**src/rtl/alu_seq.sv**
```systemverilog
// alu_seq: accumulator-style ALU with single-cycle logic/shift ops and
// multi-cycle signed Booth multiply and restoring divide.
module alu_seq #(
  parameter int unsigned W = 32
) (
  input  logic         clk,
  input  logic         Clear,
  input  logic         Yin,
  input  logic         Zin,
  input  logic [4:0]   op,
  input  logic [W-1:0] BusMuxOut,
  output logic [W-1:0] Zhi,
  output logic [W-1:0] Zlo,
  output logic         busy,
  output logic         done,
  output logic         div0
);

  localparam int unsigned SW = $clog2(W);
  localparam int unsigned CW = SW + 1;

  localparam logic [4:0] OP_ADD  = 5'b00011;
  localparam logic [4:0] OP_SUB  = 5'b00100;
  localparam logic [4:0] OP_AND  = 5'b00101;
  localparam logic [4:0] OP_OR   = 5'b00110;
  localparam logic [4:0] OP_ROR  = 5'b00111;
  localparam logic [4:0] OP_ROL  = 5'b01000;
  localparam logic [4:0] OP_SHR  = 5'b01001;
  localparam logic [4:0] OP_SHRA = 5'b01010;
  localparam logic [4:0] OP_SHL  = 5'b01011;
  localparam logic [4:0] OP_DIV  = 5'b01110;
  localparam logic [4:0] OP_MUL  = 5'b01111;
  localparam logic [4:0] OP_NEG  = 5'b10000;
  localparam logic [4:0] OP_NOT  = 5'b10001;

  typedef enum logic [1:0] {IDLE, RUN_MUL, RUN_DIV, DONE} state_t;

  state_t        state;
  logic [W-1:0]  y;
  logic [W-1:0]  mcand;   // Booth multiplicand, or divisor magnitude
  logic [W-1:0]  lo;      // Booth multiplier/product low, or dividend/quotient
  logic [W:0]    acc;     // Booth partial product high, or partial remainder
  logic          qm1;     // Booth q(-1) bit
  logic          q_neg;   // quotient must be negated
  logic          r_neg;   // remainder takes the dividend's (negative) sign
  logic          b_zero;  // divisor was zero
  logic [CW-1:0] cnt;

  logic [SW-1:0] amt;
  logic [CW-1:0] amt_inv;
  logic [W-1:0]  sc_res;
  logic          sc_valid;
  logic [W-1:0]  a_abs;
  logic [W-1:0]  b_abs;
  logic          last;

  logic [W:0]    m_ext;
  logic [W:0]    booth_sum;
  logic [W:0]    booth_acc;
  logic [W-1:0]  booth_lo;

  logic [W:0]    div_shift;
  logic [W:0]    div_trial;
  logic          div_ok;
  logic [W:0]    div_acc;
  logic [W-1:0]  div_lo;
  logic [W-1:0]  quo;
  logic [W-1:0]  rem;

  assign amt     = BusMuxOut[SW-1:0];
  assign amt_inv = CW'(W) - {1'b0, amt};
  assign a_abs   = y[W-1] ? -y : y;
  assign b_abs   = BusMuxOut[W-1] ? -BusMuxOut : BusMuxOut;
  assign last    = (cnt == CW'(W - 1));

  // Single-cycle result; amount W-amt of W (amt=0) shifts everything out.
  always_comb begin
    sc_res   = '0;
    sc_valid = 1'b1;
    case (op)
      OP_ADD:  sc_res = y + BusMuxOut;
      OP_SUB:  sc_res = y - BusMuxOut;
      OP_AND:  sc_res = y & BusMuxOut;
      OP_OR:   sc_res = y | BusMuxOut;
      OP_ROR:  sc_res = (y >> amt) | (y << amt_inv);
      OP_ROL:  sc_res = (y << amt) | (y >> amt_inv);
      OP_SHR:  sc_res = y >> amt;
      OP_SHRA: sc_res = $signed(y) >>> amt;
      OP_SHL:  sc_res = y << amt;
      OP_NEG:  sc_res = -BusMuxOut;
      OP_NOT:  sc_res = ~BusMuxOut;
      default: sc_valid = 1'b0;
    endcase
  end

  // Radix-2 Booth step: add/subtract multiplicand, then arithmetic shift right.
  assign m_ext = {mcand[W-1], mcand};
  always_comb begin
    booth_sum = acc;
    case ({lo[0], qm1})
      2'b01:   booth_sum = acc + m_ext;
      2'b10:   booth_sum = acc - m_ext;
      default: booth_sum = acc;
    endcase
  end
  assign booth_acc = {booth_sum[W], booth_sum[W:1]};
  assign booth_lo  = {booth_sum[0], lo[W-1:1]};

  // Restoring division step on magnitudes; divide-by-zero leaves |A| as remainder.
  assign div_shift = {acc[W-1:0], lo[W-1]};
  assign div_trial = div_shift - {1'b0, mcand};
  assign div_ok    = ~div_trial[W];
  assign div_acc   = div_ok ? div_trial : div_shift;
  assign div_lo    = {lo[W-2:0], div_ok};
  assign quo       = b_zero ? '1 : (q_neg ? -div_lo : div_lo);
  assign rem       = r_neg ? -div_acc[W-1:0] : div_acc[W-1:0];

  // Control FSM, operand capture, iteration datapath and registered outputs.
  always_ff @(posedge clk or posedge Clear) begin
    if (Clear) begin
      state  <= IDLE;
      y      <= '0;
      Zhi    <= '0;
      Zlo    <= '0;
      busy   <= 1'b0;
      done   <= 1'b0;
      div0   <= 1'b0;
      cnt    <= '0;
      mcand  <= '0;
      lo     <= '0;
      acc    <= '0;
      qm1    <= 1'b0;
      q_neg  <= 1'b0;
      r_neg  <= 1'b0;
      b_zero <= 1'b0;
    end else begin
      if (Yin) y <= BusMuxOut;
      case (state)
        IDLE: begin
          done <= 1'b0;
          if (Zin) begin
            div0 <= 1'b0;
            cnt  <= '0;
            if (op == OP_MUL) begin
              mcand <= y;
              lo    <= BusMuxOut;
              acc   <= '0;
              qm1   <= 1'b0;
              busy  <= 1'b1;
              state <= RUN_MUL;
            end else if (op == OP_DIV) begin
              mcand  <= b_abs;
              lo     <= a_abs;
              acc    <= '0;
              q_neg  <= y[W-1] ^ BusMuxOut[W-1];
              r_neg  <= y[W-1];
              b_zero <= (BusMuxOut == '0);
              busy   <= 1'b1;
              state  <= RUN_DIV;
            end else if (sc_valid) begin
              Zlo <= sc_res;
              Zhi <= '0;
            end
          end
        end
        RUN_MUL: begin
          acc <= booth_acc;
          lo  <= booth_lo;
          qm1 <= lo[0];
          cnt <= cnt + CW'(1);
          if (last) begin
            Zhi   <= booth_acc[W-1:0];
            Zlo   <= booth_lo;
            busy  <= 1'b0;
            done  <= 1'b1;
            state <= DONE;
          end
        end
        RUN_DIV: begin
          acc <= div_acc;
          lo  <= div_lo;
          cnt <= cnt + CW'(1);
          if (last) begin
            Zhi   <= rem;
            Zlo   <= quo;
            div0  <= b_zero;
            busy  <= 1'b0;
            done  <= 1'b1;
            state <= DONE;
          end
        end
        DONE: begin
          done  <= 1'b0;
          state <= IDLE;
        end
        default: state <= IDLE;
      endcase
    end
  end

endmodule
```
**config.mk**
```make
export PLATFORM = ihp-sg13g2
export DESIGN_NAME = alu_seq
export DESIGN_NICKNAME = d
export VERILOG_FILES = /design/src/rtl/alu_seq.sv
export SDC_FILE = /design/constraint.sdc
export NUM_CORES = 2
export LEC_CHECK = 0
export ABC_CLOCK_PERIOD_IN_PS = 13100
export BUFFER_PORTS_ARGS = -buffer_cell sg13g2_buf_2
export CORE_MARGIN = 24
export CORE_UTILIZATION = 60
export CTS_CLUSTER_SIZE = 8
export DETAILED_ROUTE_END_ITERATION = 16
export PLACE_DENSITY_LB_ADDON = 0.15
export REMOVE_ABC_BUFFERS = 1
export SLEW_MARGIN = 20
export SYNTH_ARGS = -nofsm -noshare
export SYNTH_HDL_FRONTEND = slang
export SYNTH_SLANG_ARGS = --single-unit
```
**constraint.sdc**
```tcl
create_clock -name clk -period 13.1 [get_ports clk]
set_clock_uncertainty 0.1 [all_clocks]
set_input_delay 2.62 -clock clk [delete_from_list [all_inputs] [get_ports clk]]
set_output_delay 2.62 -clock clk [all_outputs]
set_load 0.005 [all_outputs]
```
# Word level (Yosys, flattened, before mapping)
# Cells that the tools add are included.
# classes
add_sub_neg	11
n_eq_ne	28
n_shift	5
muxes	53
bitwise_logic	8
reduce_logical	19
# op_table
cell	n
32-bit two-way mux	22
32-bit one-hot mux with 11 select lines	1
32-bit one-hot mux with 3 select lines	3
33-bit two-way mux	4
32-bit negator	4
33-bit one-hot mux with 3 select lines	1
32-bit OR	3
33-bit one-hot mux with 2 select lines	1
33-bit adder	1
33-bit by 32-bit subtractor with 33-bit output	1
33-bit subtractor	1
32-bit adder	1
32-bit AND	1
32-bit logical NOT	1
32-bit NOT	1
32-bit by 5-bit << shifter with 32-bit output	1
32-bit by 6-bit << shifter with 32-bit output	1
32-bit by 5-bit right shift with 32-bit output	1
32-bit by 6-bit right shift with 32-bit output	1
32-bit by 5-bit >>> shifter with 32-bit output	1
32-bit subtractor	1
5-bit by 4-bit == test with 1-bit output (second input constant)	6
5-bit by 3-bit == test with 1-bit output (second input constant)	4
3-bit AND reduction	5
other kinds (26)	57
# totals
regBits	208
out_inout_bits	67
elab_cells	139

# Depth between registers and ports, before layout
# depth
depth_word	9
mapped_depth	30
depth_no_buf	19

# Least setup slack after synthesis
# OpenSTA, ideal clock, no wires.
# synth_path
kind	input to register
startpoint	input port BusMuxOut[2]
endpoint	register Zlo[29]
t_arrival_ns	5.383
required_time_ns	12.852
setup_slack_ns	7.470
cell_stages	27
path_buffers	8
cell_sequence	buf_4 -> nor4_2 -> buf_4 -> and4_1 -> buf_4 -> nand4_1 -> buf_2 -> nor3_2 -> nor2b_2 -> nor2b_1 -> buf_2 -> nand2b_2 -> or2_1 -> buf_2 -> or2_1 -> buf_2 -> nor2_2 -> nor2_1 -> xnor2_1 -> buf_2 -> nor4_1 -> nor3_1 -> nand4_1 -> and4_1 -> nor4_2 -> a21o_1 -> a221oi_1
# synth_between
elab_chain_len	9
word_cells_on_any_way	17
cone_classes	add/sub: 4; shift: 5; mux: 6; bitwise: 2
# synth_lines
element	line_no	rtl
start: declaration	11	input logic [W-1:0] BusMuxOut,
6-bit by 5-bit subtractor with 6-bit output	71	assign amt_inv = CW'(W) - {1'b0, amt};
32-bit by 6-bit right shift with 32-bit output / 32-bit by 6-bit << shifter with 32-bit output (equally long branches)	86, 85	
32-bit OR (on tied branches)	86, 85	
32-bit one-hot mux with 11 select lines (*)	80	case (op)
32-bit two-way mux (*)	160	end else if (sc_valid) begin
32-bit two-way mux (*)	151	end else if (op == OP_DIV) begin
32-bit two-way mux (*)	144	if (op == OP_MUL) begin
32-bit two-way mux (*)	141	if (Zin) begin
32-bit one-hot mux with 3 select lines (*)	138	case (state)
end signal: assignment	161	Zlo <= sc_res;
end signal: assignment	173	Zlo <= booth_lo;
end signal: assignment	185	Zlo <= quo;
end: declaration	13	output logic [W-1:0] Zlo,
# Every way passes the cells marked *; elsewhere a longest branch is shown, timed or not. The select of a mux whose other input is x is not followed.
# A chain may end at the register's enable or synchronous reset.

# Worst setup path in the final report
# layout_path
startpoint	input port BusMuxOut[1]
endpoint	register Zlo[29]
# The elaborated chain is that of the path after synthesis.

==> impl_metrics.tcl <==
set metrics [dict create \
    outcome "finished, final reports clean" \
    post_dp_cell_area_um2 54500 \
    hold_path_end "Zhi[30]" \
    drv_cap 0 \
    io-pin-count 108 \
    slew_viol_final 0 \
    gp_congestion 0.680 \
    rr_startpoint "mcand[2]" \
    wirelength_um 164000 \
    fmax_mhz 156 \
    worstHoldStart "Zhi[30]" \
    fin_util_pct 61.7 \
    numPortBuffers 107 \
    worst-setup-path-type "in2reg" \
    required_ns 13.13 \
    grt_pass1_wl_um 239000 \
    yosysUniqueCellTypes 39 \
    holdPathStages 2 \
    vias_per_cell 7.52 \
    die_y_um 352 \
    clock_sinks 208 \
    cts_resized 0 \
    slew_headroom_pct 65.0 \
    die-area_um2 124000 \
    drc 0 \
    dr.pass1.iters 5 \
    instances_no_fill 4741 \
    ys_ff_latch 208 \
    num-nets-final 4782 \
    dr_wl_metal4_um 23200 \
    yosysTopAreaCellShare_pct 18.4 \
    p_per_area_nw_per_um2 80.4 \
    layout_min_cycle_time_ns 6.43 \
    placed_cells 4708 \
    rrSetupSlack_ns 8.03 \
    metal2_length_um 69100 \
    die_w_um 352 \
    route.metal3.wl_um 69200 \
    cts_setup_buffers 0 \
    core-area_um2 90700 \
    cp-start-kind "input pin" \
    avgSynthCellArea_um2 11.7 \
    rows 79 \
    synth_top_area_cell "dfrbpq_1" \
    ys_seq_area_share_pct 18.4 \
    hpwl_um 135000 \
    cts_max_level 2 \
    numCtsBuffers 31 \
    synthToLayoutAreaGrowth_pct 0.989 \
    routedWlPerCell_um 34.5 \
    leakage_nw 2390 \
    worst_slew_pin_slew_ns 0.878 \
    netlist_instances 4749 \
    clock_latency_ns 0.28 \
    arrival_ns 6.46 \
    grt_max_degree 9 \
    route.vias.total 35633 \
    peakVddDrop_mv 1.79 \
    endpoint_kind "register" \
    cp_max_fo 8 \
    grt-ovfl-total 0 \
    root_buffer "buf_16" \
    tns_ns 0 \
    whs_ns 0.179 \
    finalSetupViolations 0 \
    synthTopCellsByArea "dfrbpq_1 (18%), o21ai_1 (8.5%), xnor2_1 (7.9%)" \
    drive_gt1_share_pct 4.09 \
    cts_tree "built" \
    cts_buffer_depth 3 \
    fillers 5295 \
    grt_pass1_vias 32282 \
    drtIter0Drc 3879 \
    drv_fanout 0 \
    hold_viol_final 0 \
    antenna_found_initial 0 \
    grt_setup_unrepaired "no" \
    drtAntennaViolNets 0 \
    period_share_pct 49.1 \
    r2r_end "Zhi[31]" \
    clk_pin_slew_ns 0.03 \
    initial_utilization_pct 61.1 \
    grtUsageTotal_pct 16.7 \
    design_area_um2 56000 \
    antenna_cells 0 \
    synth_area_um2 55400 \
    r2r_cells 20 \
    yosys_warnings 1 \
    ctsHoldBuffers 0 \
    tap-cell-count 0 \
    hold_path.class "reg2reg" \
]
==> synthesized netlist by cell type <==
cell type / count
xor2_1: 82
and3_1: 19
nor2_2: 6
a22oi_1: 161
nand2b_2: 2
nor2_1: 499
a21oi_1: 464
buf_2: 100
nand2_1: 528
or4_1: 12
and2_1: 84
nand3b_1: 14
or2_1: 50
nor3_1: 122
nor3_2: 13
a221oi_1: 147
inv_2: 2
or3_1: 22
dfrbpq_1: 208
a21oi_2: 5
mux2_1: 146
inv_1: 174
nand3_1: 116
nor2b_2: 7
nor4_2: 13
nand2_2: 2
xnor2_1: 303
nor4_1: 40
nand2b_1: 89
buf_8: 18
a21o_2: 4
and4_1: 7
nor2b_1: 57
buf_4: 51
buf_1: 499
o21ai_1: 522
mux4_1: 45
a21o_1: 73
nand4_1: 43
==> metal layers <==
metal,part of all wire (%),track usage [%]
Metal5,1.4,0.415
Metal4,14,3.34
Metal3,42,25.4
Metal2,42,39.2
==> cells by family after synthesis <==
family	count (synthesis)	synth area share (%)
buffers and inverters	844	12.0
muxes	191	7.88
xor gates and xnor gates	385	10.1
DFF	208	18.4
and+or+nand+nor	1745	26.6
AOI/OAI and AO/OA	1376	25.1
==> cell type report <==
type	instances	area (um^2)	share of cell area, %
multi-input combinational	3697	38600	68.9
sequential	208	10200	18.2
timing repair buffer	627	4740	8.48
clock buffer	33	1500	2.67
inverter	176	962	1.72
==> registers in the layout (all words and copies together), names as in the netlist <==
| signal | flops |
|---|---|
| acc | 33 |
| Zhi | 32 |
| Zlo | 32 |
| lo | 32 |
| mcand | 32 |
| y | 32 |
| cnt | 6 |
| state | 2 |
| b_zero | 1 |
| busy | 1 |
| div0 | 1 |
| done | 1 |
| q_neg | 1 |
| qm1 | 1 |
| r_neg | 1 |
==> metrics by stage <==
step | setup WS [ns] | power, mW
2_1_floorplan | 6.19 | 3.15
3_3_place_gp | 6.71 | 3.83
5_1_grt | 6.49 | 4.79
6_report | 6.67 | 4.50
3_5_place_dp | 6.54 | 3.86
4_1_cts | 6.84 | 4.45
==> critical path, stage by stage <==
cell      delay, ns
buf_2          0.08
nor4_2         0.34
and4_1         0.34
buf_1          0.19
nand4_1        0.34
nor3_2         0.24
nor2b_2        0.21
nor2b_1        0.22
nand2b_2       0.12
or2_1          0.16
or2_1          0.18
nor2_2         0.12
nor2_1         0.07
xnor2_1        0.14
buf_1          0.18
nor4_1         0.08
nor3_1         0.16
nand4_1        0.20
and4_1         0.15
nor4_2         0.15
a21o_1         0.11
a221oi_1       0.06
==> layout by cell type, fill, tap and decap left out, types with 12 or more instances in the layout <==
| cell | Yosys | layout |
|---|---|---|
| buf_1 | 499 | 520 |
| nor2_1 | 499 | 499 |
| nand2b_1 | 89 | 89 |
| buf_16 | 0 | 33 |
| nor3_2 | 13 | 13 |
| and2_1 | 84 | 84 |
| a221oi_1 | 147 | 147 |
| or2_1 | 50 | 50 |
| nand2_1 | 528 | 528 |
| mux4_1 | 45 | 45 |
| nor3_1 | 122 | 122 |
| nand3_1 | 116 | 116 |
| o21ai_1 | 522 | 522 |
| mux2_1 | 146 | 146 |
| xor2_1 | 82 | 82 |
| nor2b_1 | 57 | 57 |
| or3_1 | 22 | 22 |
| nand3b_1 | 14 | 14 |
| nor4_1 | 40 | 40 |
| nor4_2 | 13 | 13 |
| a22oi_1 | 161 | 161 |
| or4_1 | 12 | 12 |
| nand4_1 | 43 | 43 |
| buf_2 | 100 | 107 |
| inv_1 | 174 | 174 |
| a21oi_1 | 464 | 464 |
| and3_1 | 19 | 19 |
| a21o_1 | 73 | 73 |
| dfrbpq_1 | 208 | 208 |
| xnor2_1 | 303 | 303 |
==> worst max-delay path by stage <==
stage                             from      end  slack [ns]  cells past startpoint
after detailed placement  BusMuxOut[1]  Zlo[29]        6.54                     22
after floorplan           BusMuxOut[2]  Zlo[27]        6.19                     17
final                     BusMuxOut[1]  Zlo[29]        6.67                     22
after global placement    BusMuxOut[1]  Zlo[29]        6.71                     22
after CTS                 BusMuxOut[1]  Zlo[29]        6.84                     22
after global routing      BusMuxOut[1]  Zlo[31]        6.49                     22
==> where the power goes <==
group / total, mW / switching (mW) / internal (mW)
Combinational: 2.54 / 1.51 / 1.03
Sequential: 1.38 / 0.188 / 1.19
Clock: 0.579 / 0.210 / 0.366
Total: 4.50 / 1.91 / 2.59
(Power assumes the default switching activity.)
